File: config.mk
export PLATFORM = asap7
export DESIGN_NAME = bf2_pair_feeder_flat
export DESIGN_NICKNAME = d
export VERILOG_FILES = /design/src/rtl/bf2_pair_feeder_pkg.sv /design/src/rtl/bf2_pair_feeder_if.sv /design/src/rtl/bf2_feed_buf.sv /design/src/rtl/bf2_pair_feeder.sv /design/src/flat_wrapper.sv
export SDC_FILE = /design/constraint.sdc
export NUM_CORES = 1
export LEC_CHECK = 0
export ABC_AREA = 1
export BUFFER_PORTS_ARGS = -buffer_cell BUFx2_ASAP7_75t_R
export CAP_MARGIN = 20
export CORE_MARGIN = 1
export CORE_UTILIZATION = 60
export CORNER = WC
export DETAILED_ROUTE_END_ITERATION = 10
export PLACE_DENSITY = 0.81
export REMOVE_ABC_BUFFERS = 1
export SLEW_MARGIN = 20
export SYNTH_ARGS = -nofsm -noshare
export SYNTH_HDL_FRONTEND = slang
export SYNTH_SLANG_ARGS = --single-unit
File: constraint.sdc
# times in ps, capacitances in fF
create_clock -name clk -period 622 [get_ports clk]
set_input_delay 186.6 -clock clk [delete_from_list [all_inputs] [get_ports clk]]
set_output_delay 186.6 -clock clk [all_outputs]
set_load 2 [all_outputs]
File: src/rtl/bf2_pair_feeder_pkg.sv
// -----------------------------------------------------------------------------
// bf2_pair_feeder_pkg
// Shared FFT package for the radix-2 butterfly input feeder.
// Holds the feeder state enum and the default sample width / half-block length
// used as parameter defaults by the interface, buffer and top.
// Optional feature macro used elsewhere in this slice: BF2_FEED_ERR_EN.
// -----------------------------------------------------------------------------
package bf2_pair_feeder_pkg;

  // Default width of each real / quadrature component
  localparam int DEF_WIDTH  = 16;

  // Default half-block length (power of two, >= 2)
  localparam int DEF_N_HALF = 8;

  // IDLE: waiting for a start-of-block sample
  // FILL: storing the first half of the block
  // PAIR: pairing stored first-half samples with live second-half samples
  typedef enum logic [1:0] {
    IDLE = 2'd0,
    FILL = 2'd1,
    PAIR = 2'd2
  } feed_state_t;

endpackage

File: src/rtl/bf2_pair_feeder_if.sv
// -----------------------------------------------------------------------------
// bf2_pair_feeder_if
// Bundles the serial sample input and the butterfly pair output of the feeder.
//   din_R, din_Q     serial complex sample (signed, WIDTH bits each)
//   din_valid        sample accepted on any cycle where high
//   din_sof          first sample of a block (qualified by din_valid)
//   dout_R_1/Q_1     stored first-half sample x[n]
//   dout_R_2/Q_2     live second-half sample x[n+N_HALF]
//   pair_en          outputs hold a valid pair
//   pair_last        final pair of a block
//   sync_err         sticky restart flag, present only with BF2_FEED_ERR_EN
// Modports: master = sample source / pair sink, slave = the feeder itself.
// -----------------------------------------------------------------------------
interface bf2_pair_feeder_if
  import bf2_pair_feeder_pkg::*;
#(
  parameter int WIDTH = DEF_WIDTH
);

  logic signed [WIDTH-1:0] din_R;
  logic signed [WIDTH-1:0] din_Q;
  logic                    din_valid;
  logic                    din_sof;
  logic signed [WIDTH-1:0] dout_R_1;
  logic signed [WIDTH-1:0] dout_Q_1;
  logic signed [WIDTH-1:0] dout_R_2;
  logic signed [WIDTH-1:0] dout_Q_2;
  logic                    pair_en;
  logic                    pair_last;
`ifdef BF2_FEED_ERR_EN
  logic                    sync_err;
`endif

  modport master (
    output din_R, din_Q, din_valid, din_sof,
    input  dout_R_1, dout_Q_1, dout_R_2, dout_Q_2, pair_en, pair_last
`ifdef BF2_FEED_ERR_EN
    , input sync_err
`endif
  );

  modport slave (
    input  din_R, din_Q, din_valid, din_sof,
    output dout_R_1, dout_Q_1, dout_R_2, dout_Q_2, pair_en, pair_last
`ifdef BF2_FEED_ERR_EN
    , output sync_err
`endif
  );

endinterface

File: src/rtl/bf2_feed_buf.sv
// -----------------------------------------------------------------------------
// bf2_feed_buf
// First-half sample store for the butterfly feeder: N_HALF words of
// {R, Q} (2*WIDTH bits). One synchronous write port, one asynchronous read port.
// Contents are intentionally not reset.
//   clk      clock, write on rising edge
//   wr_en    write enable
//   wr_addr  write index
//   wr_data  packed {R, Q} sample
//   rd_addr  read index
//   rd_data  packed {R, Q} sample at rd_addr (combinational)
// -----------------------------------------------------------------------------
module bf2_feed_buf
  import bf2_pair_feeder_pkg::*;
#(
  parameter int WIDTH  = DEF_WIDTH,
  parameter int N_HALF = DEF_N_HALF,
  localparam int AW    = $clog2(N_HALF)
) (
  input  logic                 clk,
  input  logic                 wr_en,
  input  logic [AW-1:0]        wr_addr,
  input  logic [2*WIDTH-1:0]   wr_data,
  input  logic [AW-1:0]        rd_addr,
  output logic [2*WIDTH-1:0]   rd_data
);

  logic [2*WIDTH-1:0] mem [N_HALF];

  always_ff @(posedge clk) begin
    if (wr_en) begin
      mem[wr_addr] <= wr_data;
    end
  end

  assign rd_data = mem[rd_addr];

endmodule

File: src/rtl/bf2_pair_feeder.sv
// -----------------------------------------------------------------------------
// bf2_pair_feeder
// Turns a serial complex sample stream into radix-2 butterfly operand pairs.
// The first N_HALF samples of a block are stored; each following sample is
// presented together with its stored partner x[n] one cycle after acceptance.
//   clk    single clock, rising edge
//   rstn   asynchronous active-low reset
//   bus    bf2_pair_feeder_if slave modport (samples in, pairs out)
// Optional feature: define BF2_FEED_ERR_EN to add the sticky bus.sync_err flag,
// set on the cycle after a start-of-block arrives in the middle of a block.
// -----------------------------------------------------------------------------
module bf2_pair_feeder
  import bf2_pair_feeder_pkg::*;
#(
  parameter int WIDTH  = DEF_WIDTH,
  parameter int N_HALF = DEF_N_HALF
) (
  input  logic          clk,
  input  logic          rstn,
  bf2_pair_feeder_if.slave bus
);

  localparam int               CW   = $clog2(N_HALF);
  localparam logic [CW-1:0]    LAST = CW'(N_HALF - 1);

  feed_state_t        state, next_state;
  logic [CW-1:0]      cnt, next_cnt;
  logic               wr_en;
  logic [CW-1:0]      wr_addr;
  logic               emit;
  logic               emit_last;
  logic               restart;
  logic [2*WIDTH-1:0] rd_data;

  bf2_feed_buf #(
    .WIDTH  (WIDTH),
    .N_HALF (N_HALF)
  ) u_buf (
    .clk     (clk),
    .wr_en   (wr_en),
    .wr_addr (wr_addr),
    .wr_data ({bus.din_R, bus.din_Q}),
    .rd_addr (cnt),
    .rd_data (rd_data)
  );

  // State and index register
  always_ff @(posedge clk or negedge rstn) begin
    if (!rstn) begin
      state <= IDLE;
      cnt   <= '0;
    end else begin
      state <= next_state;
      cnt   <= next_cnt;
    end
  end

  // Next-state logic. A valid sof always wins and restarts the block at
  // index 0, whatever state we are in; it never produces a pair.
  always_comb begin
    next_state = state;
    next_cnt   = cnt;
    wr_en      = 1'b0;
    wr_addr    = cnt;
    emit       = 1'b0;
    emit_last  = 1'b0;
    restart    = 1'b0;
    if (bus.din_valid) begin
      if (bus.din_sof) begin
        restart    = (state != IDLE);
        wr_en      = 1'b1;
        wr_addr    = '0;
        next_cnt   = CW'(1);
        next_state = FILL;
      end else begin
        unique case (state)
          FILL: begin
            wr_en = 1'b1;
            if (cnt == LAST) begin
              next_cnt   = '0;
              next_state = PAIR;
            end else begin
              next_cnt = cnt + CW'(1);
            end
          end
          PAIR: begin
            emit = 1'b1;
            if (cnt == LAST) begin
              emit_last  = 1'b1;
              next_cnt   = '0;
              next_state = IDLE;
            end else begin
              next_cnt = cnt + CW'(1);
            end
          end
          default: begin
            next_state = IDLE;
          end
        endcase
      end
    end
  end

  // Pair output register: data only moves when a pair is emitted, so the
  // outputs hold their last pair while pair_en is low.
  always_ff @(posedge clk or negedge rstn) begin
    if (!rstn) begin
      bus.dout_R_1  <= '0;
      bus.dout_Q_1  <= '0;
      bus.dout_R_2  <= '0;
      bus.dout_Q_2  <= '0;
      bus.pair_en   <= 1'b0;
      bus.pair_last <= 1'b0;
    end else begin
      bus.pair_en   <= emit;
      bus.pair_last <= emit_last;
      if (emit) begin
        bus.dout_R_1 <= rd_data[2*WIDTH-1:WIDTH];
        bus.dout_Q_1 <= rd_data[WIDTH-1:0];
        bus.dout_R_2 <= bus.din_R;
        bus.dout_Q_2 <= bus.din_Q;
      end
    end
  end

`ifdef BF2_FEED_ERR_EN
  // Sticky restart flag, cleared only by reset
  always_ff @(posedge clk or negedge rstn) begin
    if (!rstn) begin
      bus.sync_err <= 1'b0;
    end else if (restart) begin
      bus.sync_err <= 1'b1;
    end
  end
`else
  logic unused_restart;
  assign unused_restart = restart;
`endif

endmodule
File: src/flat_wrapper.sv
// flat-port wrapper written by rule: the top's interface ports become plain ports
module bf2_pair_feeder_flat import bf2_pair_feeder_pkg::*;
#(
  parameter int WIDTH  = DEF_WIDTH,
  parameter int N_HALF = DEF_N_HALF
)
  (clk, rstn, bus_din_R, bus_din_Q, bus_din_valid, bus_din_sof, bus_dout_R_1, bus_dout_Q_1, bus_dout_R_2, bus_dout_Q_2, bus_pair_en, bus_pair_last);
  bf2_pair_feeder_if #(.WIDTH(WIDTH)) bus_i ();
  input  logic clk;
  input  logic rstn;
  input wire logic [$bits(bus_i.din_R)-1:0] bus_din_R;
  input wire logic [$bits(bus_i.din_Q)-1:0] bus_din_Q;
  input wire logic [$bits(bus_i.din_valid)-1:0] bus_din_valid;
  input wire logic [$bits(bus_i.din_sof)-1:0] bus_din_sof;
  output wire logic [$bits(bus_i.dout_R_1)-1:0] bus_dout_R_1;
  output wire logic [$bits(bus_i.dout_Q_1)-1:0] bus_dout_Q_1;
  output wire logic [$bits(bus_i.dout_R_2)-1:0] bus_dout_R_2;
  output wire logic [$bits(bus_i.dout_Q_2)-1:0] bus_dout_Q_2;
  output wire logic [$bits(bus_i.pair_en)-1:0] bus_pair_en;
  output wire logic [$bits(bus_i.pair_last)-1:0] bus_pair_last;
  assign bus_i.din_R = bus_din_R;
  assign bus_i.din_Q = bus_din_Q;
  assign bus_i.din_valid = bus_din_valid;
  assign bus_i.din_sof = bus_din_sof;
  assign bus_dout_R_1 = bus_i.dout_R_1;
  assign bus_dout_Q_1 = bus_i.dout_Q_1;
  assign bus_dout_R_2 = bus_i.dout_R_2;
  assign bus_dout_Q_2 = bus_i.dout_Q_2;
  assign bus_pair_en = bus_i.pair_en;
  assign bus_pair_last = bus_i.pair_last;
  bf2_pair_feeder #(.WIDTH(WIDTH), .N_HALF(N_HALF)) u_core (.clk(clk), .rstn(rstn), .bus(bus_i));
endmodule
## After elaboration in Yosys (flattened, before gate mapping)

Memories as Yosys holds them, arrays and structs flattened. A register that Yosys moved wholly into a read port is not among the register bits.
Cells that the tools add are included.

- Flip-flop bits (word level): 39
- RAM bits: 256
- Bits of input ports: 36
- Output and inout port bits: 66
- Word-level logic and storage cells: 39
- Memories kept: 1

- Add/sub/neg operators: 1
- Equal/unequal tests: 5
- Mux-type cells: 21
- Reduce and logical (&&, ||, !) cells: 5

Memory list:

| name | words | width | rd ports | clocked after Yosys merged registers in | write ports | RTL line | source |
|---|---|---|---|---|---|---|---|
| u_core.u_buf.mem | 8 | 32 | 1 | 1 | 1 | bf2_feed_buf.sv:28 | `logic [2*WIDTH-1:0] mem [N_HALF];` |

Operators by type and width:

| operator | number |
|---|---|
| two-way mux 3 bit | 5 |
| two-way mux 1 bit | 12 |
| two-way mux 2 bit | 3 |
| inequality test 3 x 2 -> 1 bit, second input constant | 2 |
| one-hot mux 2 bit (2 select lines) | 1 |
| adder 3 x 1 -> 3 bit, second input constant | 1 |
| == test 3 bit, second input constant | 1 |
| AND reduction 3 bit | 1 |
| == test 2 x 1 -> 1 bit, second input constant | 1 |
| == test 2 bit, second input constant | 1 |
| AND reduction 2 bit | 1 |
| nonzero test 2 bit | 1 |
| OR reduction 2 bit | 1 |
| logical NOT 1 bit | 1 |

## Depth between registers and ports, before layout

Gate-level depths: netlist (run 1).

- Depth in word-level cells: 6
- Depth in mapped cells: 9
- Gate-level depth less buffers: 6

## Hierarchy

A second synthesis (run 1) with hierarchy kept.

- Cells, all modules: 1702
- Area, all modules: 231.530 µm²

By module, submodules not included:

| module | times used | cells an instance | area an instance (µm²) | sequential area each (µm²) |
|---|---|---|---|---|
| bf2_feed_buf | 1 | 1304 | 174.858 | 74.650 |
| bf2_pair_feeder | 1 | 398 | 56.672 | 26.915 |

## Worst setup path after synthesis (run 1)

No wires, ideal clock.

- Path kind: input port to flip-flop
- Start point: in bus_din_sof
- End point: mem u_core.u_buf.mem[5][10] (netlist name)
- Library setup time: 29.9 ps
- Data arrival time: 431.7 ps
- Required time: 592.1 ps
- Slack: 160.4 ps
- Stages on the path: 7
- Path buffers: 3
- Cell sequence: BUFx6f -> NAND2x2 -> AND3x1 -> BUFx3 -> BUFx2 -> NAND3x1 -> OAI21x1

- Longest elaborated chain between the ends: 4
- Elaborated cells between the ends (all ways): 6
- Those cells by class: mux (6)

Ends and longest elaborated chain:

| what | RTL line | source |
|---|---|---|
| start: declaration | flat_wrapper.sv:14 | `input wire logic [$bits(bus_i.din_sof)-1:0] bus_din_sof;` |
| two-way mux 1 bit | bf2_pair_feeder.sv:69 | `if (bus.din_sof) begin` |
| two-way mux 1 bit | bf2_pair_feeder.sv:68 | `if (bus.din_valid) begin` |
| two-way mux 1 bit | bf2_feed_buf.sv:31 | `if (wr_en) begin` |
| two-way mux 1 bit (not written as such) | bf2_feed_buf.sv:32 | `mem[wr_addr] <= wr_data;` |
| end: declaration | bf2_feed_buf.sv:28 |  |

Several ways; a longest one is shown, not always the timed one.

## Worst setup path in the final report (run 1)

- Start point: reg u_core.cnt[0]
- End point: reg u_core.cnt[2]

- Longest elaborated chain between the ends: 4
- Elaborated cells between the ends (all ways): 5
- Those cells by class: add/sub (1); eq/ne (1); mux (3)

Ends and longest elaborated chain:

| what | RTL line | source |
|---|---|---|
| start: declaration | bf2_pair_feeder.sv:27 | `logic [CW-1:0] cnt, next_cnt;` |
| start signal: assignment | bf2_pair_feeder.sv:54 | `cnt <= next_cnt;` |
| adder 3 x 1 -> 3 bit or == test 3 bit (tied branches) | -- |  |
| two-way mux 3 bit (*) | bf2_pair_feeder.sv:79, bf2_pair_feeder.sv:88 |  |
| two-way mux 3 bit (*) | -- |  |
| two-way mux 3 bit (*) | bf2_pair_feeder.sv:69 |  |

Mark *: on every way between the ends. The rest lies on a longest branch, timed or not. The select of a mux whose other input is x is not followed.
A chain may end at the register's enable or synchronous reset.

==> key figures, run 1 <==
Routing
  – Pre-antenna DRT Iters: 4
  – Mean number of vias per cell: around 7.7
  – Iter 0 DRT Violations: 239
  – Final wirelength: a little over 5 mm
  – Via count: approximately 16000
  – Final antenna-violating net count: 0
  – DRC viols: 0
  – WL per Instance: about 2.4 um

CTS
  – Post-CTS Hold Buffers: 0
  – Clock sink count: between 300 and 400
  – CTS Buf Count: between 40 and 50
  – # H-tree levels: 2
  – Worst-case clock buffer depth: 3
  – Clock Latency Late Sink: 150 ps
  – Clock-pin slew on the worst setup and hold paths: about 23 ps
  – # Post-CTS Setup Buffers: 0
  – CTS root buf: BUFx4
  – CTS resizes: 0
  – CTS tree: done

Layout
  – Area Growth Syn to Fin: 8.32%
  – Final Core Density: 0.655
  – # diodes: 0
  – Final instance area: ~270 um2
  – Final #Nets: 1988
  – Share of layout cells above drive strength 1: 0.183

Worst setup path
  – Setup slack, reg-to-reg: slightly above 90 ps
  – CP Launch Type: flip-flop
  – Crit Path Max Fanout: 24
  – CP required: 727 ps
  – Nature of the critical path endpoint: flip-flop
  – Critical Path AT: roughly 630 ps
  – WS Path Type: flip-flop to flip-flop

GRT
  – Largest net degree at the start of global routing: 70
  – First-pass GRT wire length: roughly 8.1 mm
  – Overflow after GRT: 0
  – Vias in the first global route: between 15000 and 20000
  – Total GRT Usage: 0.126

Die
  – Core Rows: between 70 and 80
  – IO Count: 102
  – Die Y-Extent: approximately 22 um
  – Initial core utilization: 0.604
  – DIE AREA: around 500 um2
  – Die Span X: between 20 and 25 um
  – Core footprint: slightly above 400 um2

Min path
  – HP Class: primary input to asynchronous set/reset pin

Placed design
  – Final HPWL DP: 3.36 mm
  – Port bufs: 101
  – Placed cell areas: around 260 um2
  – Final RePlAce weighted congestion: between 0.5 and 0.6

Power
  – Leakage Power: between 2000 and 3000 nW
  – Pwr per Cell Area: 8230 nW/um2
  – Worst VDD drop: 2840 uV

STA
  – Hold Fails Final Rpt: 0
  – Period utilization: 0.850
  – Fin. max-slew vios: 0
  – Hold slack final: between 70 and 80 ps
  – # setup viols final: 0
  – Max Fclk: about 1.9 GHz
  – Worst Clk Skew: around 14 ps
  – Worst slew pin tran: ~240 ps
  – Max_slew headroom: 0.235
  – Final Critical Period: 528 ps
  – RSZ-0062 raised after global routing: no

Logic synthesis
  – Commonest cells post-synth: OAI21x1, DFFHQNx1, INVx1, AOI21x1, NAND2x1
  – Avg Synthesized Cell Area: ~0.14 um2
  – Synth async-reset ratio: 0.217
  – Top_reg_cell synth: DFFHQNx1
  – Cell count after synthesis: between 1500 and 2000
  – Synth Register Bits: around 330
  – Yosys top cell by area: DFFHQNx1
  – Top post-synthesis cells by area: DFFHQNx1, OAI21x1, DFFASRHQNx1
  – Register area share after synthesis: 0.409
  – Yosys Warn Count: 1
  – Cell variety after synth: 27
  – Synthesized area: ~250 um2
  – Most frequent cell after synthesis: OAI21x1
  – Top-area cell type share of the netlist area: 0.300

Run
  – Maxcap violations: 0

Run status
  – Status: finished, final reports clean
==> metal layers <==
layer	part of all wire	routed length [um]	track usage
M7	0	0	0
M6	0	0	0
M5	0.026	132	0.0254
M3	0.50	2570	0.263
M2	0.35	1820	0.298
M4	0.12	610	0.0242
==> worst max-delay path: stages (launching register included) <==
cell,delay [ps]
DFFASRHQNx1,140
INVx8,55
NAND2x1,61
NOR2x1,46
BUFx2,80
NOR2x1,45
AOI21x1,27
AOI21x1,25
==> where the power goes <==
part	leakage, nW	internal (mW)	total [mW]	switching [mW]
sequential	966	0.839	0.974	0.134
combinational	1690	0.325	0.824	0.498
clock	191	0.241	0.417	0.176
total	2840	1.40	2.22	0.807
==> final timing paths <==
path                                    startpoint                       to  cells after the start
max in group asynchronous                     rstn   u_core.bus.dout_R_2[1]                      2
hold / removal                                rstn   u_core.bus.dout_Q_2[3]                      1
hold reg to reg            u_core.u_buf.mem[5][22]  u_core.u_buf.mem[5][22]                      1
min in group clk           u_core.u_buf.mem[5][22]  u_core.u_buf.mem[5][22]                      1
setup reg to reg                     u_core.cnt[0]            u_core.cnt[2]                      7
setup / recovery                     u_core.cnt[0]            u_core.cnt[2]                      7
==> registers in the layout (all words and copies together) (netlist names) <==
register	flops
u_core.bus.dout_Q_1	16
u_core.bus.dout_Q_2	16
u_core.bus.dout_R_1	16
u_core.bus.dout_R_2	16
u_core.bus.pair_en	1
u_core.bus.pair_last	1
u_core.cnt	3
u_core.state	2
u_core.u_buf.mem	256
==> cell type report <==
| class | instances | area, um2 |
|---|---|---|
| clock buffers | 72 | 10.4 |
| tie cells | 71 | 3.11 |
| repair buffers | 170 | 14.6 |
| multi-input cells | 1097 | 124 |
| flip-flops and latches | 327 | 102 |
| inverters | 244 | 11.0 |
| clock inverters | 3 | 0.219 |
| fillers | 2127 | 142 |
| well taps | 150 | 4.37 |
==> per-stage QoR <==
step                      cells  setup TNS [ps]  power (mW)  setup WS, ps
after floorplan            1739         -360689        1.77         -1587
after global placement     2053               0        1.79          74.2
after detailed placement   2055               0        1.81          68.6
after CTS                  2130               0        2.21           106
after global routing       2134               0        2.29          81.4
final                      2134               0        2.22          93.5
==> placed cells by master (no fill, tap or decap), types with 37 or more instances in the layout <==
cell	count
TIEHIx1	71
AOI21x1	131
AO21x1	64
NAND2x1	107
AND2x2	68
BUFx8	37
INVx1	234
BUFx2	148
NOR2x1	99
DFFASRHQNx1	71
NAND3x1	96
OAI21x1	453
DFFHQNx1	256
==> kinds of logic after synthesis <==
group / share of synthesized area
AO/OA/AOI/OAI: 0.333
buffers and inverters: 0.0928
AND/OR/NAND/NOR: 0.164
flip-flops: 0.409
XOR/XNOR: 0.000646
other: 0.000176
(Power assumes the default switching activity.)
==> run 2, diff against run 1 <==
--- a/config.mk
+++ b/config.mk
@@ -5,14 +5,14 @@
 export SDC_FILE = /design/constraint.sdc
 export NUM_CORES = 1
 export LEC_CHECK = 0
-export ABC_AREA = 1
+export ABC_AREA = 0
 export BUFFER_PORTS_ARGS = -buffer_cell BUFx2_ASAP7_75t_R
 export CAP_MARGIN = 20
 export CORE_MARGIN = 1
 export CORE_UTILIZATION = 60
 export CORNER = WC
 export DETAILED_ROUTE_END_ITERATION = 10
-export PLACE_DENSITY = 0.81
+export PLACE_DENSITY = 0.82
 export REMOVE_ABC_BUFFERS = 1
 export SLEW_MARGIN = 20
 export SYNTH_ARGS = -nofsm -noshare
==> constraint.sdc (replaced) <==
# times in ps, capacitances in fF
create_clock -name clk -period 545 [get_ports clk]
set_input_delay 163.5 -clock clk [delete_from_list [all_inputs] [get_ports clk]]
set_output_delay 163.5 -clock clk [all_outputs]
set_load 2 [all_outputs]
==> run 2 against run 1 <==
  * Total power rose by 14%
  * Sequential share of layout area grew 5.0 points
  * Sequential power grew 17%
  * Area after synthesis shrank 10%
  * Synthesized cell count decreased by 6.4%
  * Largest power group unchanged
  * Fmax is 3.3% higher
  * Wire length fell by 13%
  * Non-clock buffer count fell by 17
  * Critical path type unchanged
  * Utilization fell by 0.90 points
  * First-iteration DRC count is 86% higher
==> key figures, run 2 <==
Run status
  – Status: finished, final reports clean (unchanged)

GRT
  – First-pass GRT wire length: 7.03 mm (was 8.12 mm)
  – Vias in the first global route: 13600 (was 15200)
  – Largest net degree at the start of global routing: 61 (was 70)
  – Overflow after GRT: 0 (unchanged)
  – Total GRT Usage: 0.118 (was 0.126)

Die
  – Core footprint: 369 um2 (was 411 um2)
  – Initial core utilization: 0.604 (about the same)
  – Die Y-Extent: 21.3 um (was 22.3 um)
  – Die Span X: 21.3 um (was 22.3 um)
  – IO Count: 102 (unchanged)
  – Core Rows: 71 (was 75)
  – DIE AREA: 452 um2 (was 499 um2)

CTS
  – CTS Buf Count: 41 (unchanged)
  – # H-tree levels: 2 (unchanged)
  – # Post-CTS Setup Buffers: 0 (unchanged)
  – CTS tree: done (unchanged)
  – Clock sink count: 327 (unchanged)
  – CTS resizes: 0 (unchanged)
  – Clock-pin slew on the worst setup and hold paths: 22 ps (was 23 ps)
  – Clock Latency Late Sink: 144 ps (was 150 ps)
  – CTS root buf: BUFx4 (unchanged)
  – Worst-case clock buffer depth: 3 (unchanged)
  – Post-CTS Hold Buffers: 0 (unchanged)

Layout
  – Commonest non-fill, non-tap cell in the layout: AO21x1 (was OAI21x1)
  – # diodes: 0 (unchanged)
  – Top reg by flops: u_core.u_buf.mem (unchanged)
  – Final instance area: 238 um2 (was 269 um2)
  – Share of layout cells above drive strength 1: 0.187 (was 0.183)
  – Final #Nets: 1827 (was 1988)
  – Max reg flops: 256 (unchanged)
  – Final Core Density: 0.646 (was 0.655)
  – Non-filler cells, final: 1962 (was 2134)
  – Most frequent cells in the layout: AO21x1, DFFHQNx1, INVx1 (was OAI21x1, DFFHQNx1, INVx1)
  – Filler cell count: 1861 (was 2127)
  – Area Growth Syn to Fin: 6.87% (was 8.32%)

Routing
  – Pre-antenna DRT Iters: 4 (unchanged)
  – DRC viols: 0 (unchanged)
  – Final wirelength: 4.45 mm (was 5.13 mm)
  – Via count: 15200 (was 16400)
  – WL per Instance: 2.27 um (was 2.41 um)
  – Mean number of vias per cell: 7.76 (was 7.69)
  – Iter 0 DRT Violations: 444 (was 239)
  – Final antenna-violating net count: 0 (unchanged)

Logic synthesis
  – Synthesized area: 223 um2 (was 248 um2)
  – Most frequent cell after synthesis: AO21x1 (was OAI21x1)
  – Synth Register Bits: 327 (unchanged)
  – Cell count after synthesis: 1695 (was 1811)
  – Cell variety after synth: 35 (was 27)
  – Top_reg_cell synth: DFFHQNx1 (unchanged)
  – Register area share after synthesis: 0.456 (was 0.409)
  – Synth async-reset ratio: 0.217 (unchanged)
  – Yosys Warn Count: 1 (unchanged)
  – Avg Synthesized Cell Area: 0.131 um2 (was 0.137 um2)
  – Top-area cell type share of the netlist area: 0.335 (was 0.300)
  – Top post-synthesis cells by area: DFFHQNx1, AO21x1, DFFASRHQNx1 (was DFFHQNx1, OAI21x1, DFFASRHQNx1)
  – Yosys top cell by area: DFFHQNx1 (unchanged)
  – Commonest cells post-synth: AO21x1, DFFHQNx1, INVx1, NAND2x1, BUFx2 (was OAI21x1, DFFHQNx1, INVx1, AOI21x1, NAND2x1)

STA
  – Fin. max-slew vios: 0 (unchanged)
  – Final Critical Period: 512 ps (was 528 ps)
  – Setup TNS: 0 ps (unchanged)
  – Max Fclk: 1.95 GHz (was 1.89 GHz)
  – Worst slew pin tran: 245 ps (about the same)
  – # setup viols final: 0 (unchanged)
  – Hold Fails Final Rpt: 0 (unchanged)
  – RSZ-0062 raised after global routing: no (unchanged)
  – Worst Clk Skew: 10.3 ps (was 14.2 ps)
  – Period utilization: 0.939 (was 0.850)
  – Max_slew headroom: 0.235 (about the same)

Power
  – Pwr per Cell Area: 10600 nW/um2 (was 8230 nW/um2)
  – Leakage Power: 2480 nW (was 2840 nW)
  – Worst VDD drop: 3790 uV (was 2840 uV)
  – Total power: 2.53 mW (was 2.22 mW)

Run
  – Maxcap violations: 0 (unchanged)

Placed design
  – Placed cell areas: 228 um2 (was 258 um2)
  – Port bufs: 101 (unchanged)
  – Final RePlAce weighted congestion: 0.555 (about the same)
  – Final HPWL DP: 2.78 mm (was 3.36 mm)
  – Inst Count DP: 1890 (was 2055)

Worst setup path
  – R2R depth: 5 (was 7)
  – CP required: 676 ps (was 727 ps)
  – Reg-to-Reg Start: u_core.cnt[0] (unchanged)
  – Critical Path AT: 642 ps (was 634 ps)
  – CP Launch Type: flip-flop (unchanged)
  – Crit Path Max Fanout: 60 (was 24)
  – Setup slack, reg-to-reg: 33 ps (was 94 ps)
  – WS Path Type: flip-flop to flip-flop (unchanged)
  – Worst R2R End: u_core.bus.dout_R_1[1] (was u_core.cnt[2])
  – Nature of the critical path endpoint: flip-flop (unchanged)

Min path
  – HP Class: primary input to asynchronous set/reset pin (unchanged)
==> run 2: worst max path at each step <==
stage | slack (ps) | cells past startpoint | from | end
floorplan | -2393 | 4 | u_core.cnt[0] | u_core.u_buf.mem[5][0]
global placement | 28 | 6 | bus_din_valid | u_core.bus.dout_R_2[5]
detailed placement | 25 | 6 | bus_din_valid | u_core.bus.dout_Q_2[10]
CTS | 57 | 5 | u_core.cnt[0] | u_core.bus.dout_R_1[10]
global route | 38 | 5 | u_core.cnt[0] | u_core.bus.dout_Q_1[11]
finish | 33 | 5 | u_core.cnt[0] | u_core.bus.dout_R_1[1]
==> run 2: metal layers <==
| layer | global-route usage | routed length (um) | up-vias |
|---|---|---|---|
| M1 | - | - | 5762 |
| M2 | 0.282 | 1610 | 8267 |
| M3 | 0.243 | 2200 | 1055 |
| M4 | 0.0283 | 530 | 137 |
| M5 | 0.0214 | 110 | 0 |
| M6 | 0 | 0 | 0 |
| M7 | 0 | 0 | - |
==> run 2: logic make-up after synthesis <==
| family | share of synthesized area |
|---|---|
| buffers and inverters | 0.103 |
| flip-flops | 0.456 |
| XOR/XNOR | 0.000720 |
| other | 0.000196 |
| AO/OA/AOI/OAI | 0.276 |
| AND/OR/NAND/NOR | 0.164 |
==> run 2: final cells by class <==
type | instances | area, um2 | share of cell area
clock buffers | 71 | 9.56 | 0.0402
clock inverters | 1 | 0.0729 | 0.000306
inverters | 201 | 8.88 | 0.0373
multi-input cells | 996 | 98.0 | 0.412
flip-flops and latches | 327 | 102 | 0.427
well taps | 142 | 4.14 | 0.0174
tie cells | 71 | 3.11 | 0.0131
repair buffers | 153 | 12.5 | 0.0527
==> run 2: critical path, cell delays in order, from the launching register on <==
cell         delay, ps
DFFASRHQNx1        147
BUFx5              116
NOR2x1              54
AO21x1              41
AO32x1              51
OA31x2              39
==> run 2: metrics by stage <==
step	setup slack [ps]	hold WS [ps]
after floorplan	-2393	94.4
after global placement	27.9	96.1
after detailed placement	24.6	96.3
after CTS	56.7	40.6
after global routing	37.8	34.2
final	33.3	41.0
==> run 2: power breakdown <==
group          switching [mW]  internal (mW)
clock network           0.193          0.245
logic                   0.493          0.456
registers               0.167          0.974
total                   0.853           1.67
==> run 3, diff against run 2 <==
--- a/config.mk
+++ b/config.mk
@@ -8,6 +8,7 @@
 export ABC_AREA = 0
 export BUFFER_PORTS_ARGS = -buffer_cell BUFx2_ASAP7_75t_R
 export CAP_MARGIN = 20
+export CORE_ASPECT_RATIO = 1.4
 export CORE_MARGIN = 1
 export CORE_UTILIZATION = 60
 export CORNER = WC
==> run 3 against run 2 <==
  * Total power is 0.74% lower
  * Combinational power is 2% higher
  * Largest cell class unchanged
  * Sequential share of layout area is 0.12 points lower
  * First-iteration DRC count is 1.6% lower
  * Clock skew is 2.9 ps higher
  * Highest routed layer unchanged
  * Clock power is 7.8% lower
==> key figures, run 3 (synthesized netlist as in run 2, its figures left out) <==
Worst setup path
  – Crit Path Max Fanout: 29 (was 60)
  – Worst R2R End: u_core.bus.dout_Q_1[15] (was u_core.bus.dout_R_1[1])
  – Setup slack, reg-to-reg: 33 ps (about the same)
  – Cell-by-cell trace of the critical path: BUFx5 > BUFx6f > NOR2x1 > AO21x1 > AO32x1 > OA31x2 (was BUFx5 > NOR2x1 > AO21x1 > AO32x1 > OA31x2)
  – Nature of the critical path endpoint: flip-flop (unchanged)
  – Largest stage delay, worst path: 154 ps (was 147 ps)
  – CP Launch Type: flip-flop (unchanged)
  – CP required: 661 ps (was 676 ps)
  – Reg-to-Reg Start: u_core.cnt[0] (unchanged)
  – WS Path Type: flip-flop to flip-flop (unchanged)
  – Critical Path AT: 628 ps (was 642 ps)
  – R2R depth: 6 (was 5)
  – Slowest cell on crit path: DFFASRHQNx1 (unchanged)

STA
  – Period utilization: 0.940 (was 0.939)
  – RSZ-0062 raised after global routing: no (unchanged)
  – # setup viols final: 0 (unchanged)
  – Setup TNS: 0 ps (unchanged)
  – Max Fclk: 1.95 GHz (about the same)
  – Final Critical Period: 512 ps (about the same)
  – Fin. max-slew vios: 0 (unchanged)
  – Hold Fails Final Rpt: 0 (unchanged)
  – Worst slew pin tran: 217 ps (was 245 ps)
  – Max_slew headroom: 0.322 (was 0.235)
  – Worst Clk Skew: 13.2 ps (was 10.3 ps)

GRT
  – Overflow after GRT: 0 (unchanged)
  – Total GRT Usage: 0.115 (was 0.118)
  – First-pass GRT wire length: 6.99 mm (was 7.03 mm)
  – Largest net degree at the start of global routing: 68 (was 61)
  – Vias in the first global route: 14000 (was 13600)

CTS
  – # H-tree levels: 1 (was 2)
  – CTS Buf Count: 18 (was 41)
  – # Post-CTS Setup Buffers: 0 (unchanged)
  – Clock-pin slew on the worst setup and hold paths: 26 ps (was 22 ps)
  – Clock Latency Late Sink: 126 ps (was 144 ps)
  – Clock sink count: 327 (unchanged)
  – Worst-case clock buffer depth: 3 (unchanged)
  – CTS tree: done (unchanged)
  – CTS root buf: BUFx8 (was BUFx4)
  – Post-CTS Hold Buffers: 0 (unchanged)
  – CTS resizes: 0 (unchanged)

Routing
  – Top layer reached by signal wires: M5 (unchanged)
  – Routed length on M4: 452 um (was 530 um)
  – Pre-antenna DRT Iters: 4 (unchanged)
  – Mean number of vias per cell: 7.69 (was 7.76)
  – Via count: 15100 (was 15200)
  – DRC viols: 0 (unchanged)
  – Wire length on M2: 1.48 mm (was 1.61 mm)
  – Final wirelength: 4.41 mm (was 4.45 mm)
  – Iter 0 DRT Violations: 437 (was 444)
  – Final antenna-violating net count: 0 (unchanged)
  – WL per Instance: 2.25 um (was 2.27 um)
  – Detail Route M3 WL: 2.37 mm (was 2.20 mm)

Run
  – Maxcap violations: 0 (unchanged)

Min path
  – HP Class: primary input to asynchronous set/reset pin (unchanged)

Layout
  – Share of layout cells above drive strength 1: 0.176 (was 0.187)
  – Top reg by flops: u_core.u_buf.mem (unchanged)
  – Max reg flops: 256 (unchanged)
  – Commonest non-fill, non-tap cell in the layout: AO21x1 (unchanged)
  – Final #Nets: 1819 (was 1827)
  – Area Growth Syn to Fin: 7.17% (was 6.87%)
  – Most frequent cells in the layout: AO21x1, DFFHQNx1, INVx1 (unchanged)
  – # diodes: 0 (unchanged)
  – Non-filler cells, final: 1963 (was 1962)

Die
  – Core Rows: 84 (was 71)
  – IO Count: 102 (unchanged)
  – DIE AREA: 453 um2 (was 452 um2)
  – Die Span X: 18.3 um (was 21.3 um)
  – Initial core utilization: 0.606 (was 0.604)
  – Core footprint: 367 um2 (was 369 um2)
  – Die Y-Extent: 24.8 um (was 21.3 um)

Placed design
  – Final HPWL DP: 2.86 mm (was 2.78 mm)
  – Final RePlAce weighted congestion: 0.562 (was 0.555)
  – Port bufs: 101 (unchanged)
  – Inst Count DP: 1931 (was 1890)

Power
  – Power Internal: 1.65 mW (was 1.67 mW)
  – Switching Share: 0.342 (was 0.337)
  – Total net switching power: 859 uW (was 853 uW)
  – Clock power share: 0.161 (was 0.173)
  – Pwr per Cell Area: 10500 nW/um2 (was 10600 nW/um2)
  – Worst VDD drop: 5610 uV (was 3790 uV)
  – Flop pwr share: 0.455 (was 0.451)
  – Comb power frac: 0.384 (was 0.375)
  – Leakage Power: 2530 nW (was 2480 nW)

Run status
  – Status: finished, final reports clean (unchanged)
==> run 3: cell types whose count changed in the layout (fill, tap and decap cells not counted) <==
cell,previous run,this run
BUFx5,7,6
BUFx6f,12,23
BUFx8,36,4
BUFx10,0,4
BUFx4f,11,2
BUFx3,12,14
BUFx2,137,126
INVx5,0,1
BUFx4,9,1
INVx3,2,3
CKINVDCx11,0,1
BUFx16f,0,16
==> run 3: how the worst max path moves through the flow <==
stage / endpoint / slack (ps) / cells past startpoint / from
final: u_core.bus.dout_Q_1[15] / 33 / 6 / u_core.cnt[0]
after detailed placement: u_core.u_buf.mem[6][17] / 22 / 7 / bus_din_sof
after floorplan: u_core.u_buf.mem[5][0] / -2393 / 4 / u_core.cnt[0]
after CTS: u_core.bus.dout_Q_1[15] / 41 / 6 / u_core.cnt[0]
after global routing: u_core.bus.dout_Q_1[15] / 22 / 6 / u_core.cnt[0]
after global placement: u_core.u_buf.mem[6][9] / 32 / 7 / bus_din_sof
==> run 3: area by class of cell <==
type,count,area (um2)
Fill cell,1892,129
Tie cell,71,3.11
Sequential cell,327,102
Multi-Input combinational cell,996,98.0
Clock inverter,4,0.627
Timing Repair Buffer,168,14.4
Inverter,201,8.88
Clock buffer,28,7.03
Tap cell,168,4.90
==> run 3: worst max-delay path: cells and delay by family, from the launching register on <==
kind	cells	cell delay, ps
buf+inv	2	173
simple gates	1	32
flops	1	154
compound gates	3	128
==> run 3: metrics by stage <==
step | util | instance area [um2] | power (mW) | hold WS, ps | worst slack [ps]
2_1_floorplan | - | 212 | 1.87 | 94.4 | -2393
3_3_place_gp | 0.628 | 231 | 2.10 | 96.0 | 32.3
3_5_place_dp | 0.628 | 231 | 2.12 | 95.9 | 22.4
4_1_cts | 0.649 | 239 | 2.51 | 65.7 | 40.9
5_1_grt | 0.649 | 239 | 2.59 | 64.1 | 22.5
6_report | 0.649 | 239 | 2.51 | 61.7 | 32.6
==> run 3: power groups by stage <==
stage / Clock, mW / Combinational (mW) / Sequential [mW]
detailed placement: 0 / 0.955 / 1.16
floorplan: 0 / 0.723 / 1.15
global placement: 0 / 0.943 / 1.16
CTS: 0.405 / 0.962 / 1.14
finish: 0.404 / 0.965 / 1.14
global route: 0.421 / 1.01 / 1.16
==> run 3: layer usage <==
metal / GRT usage / vias up
M6: 0 / 0
M3: 0.261 / 987
M1: - / 5729
M2: 0.254 / 8281
M5: 0.0210 / 0
M7: 0 / -
M4: 0.0167 / 101
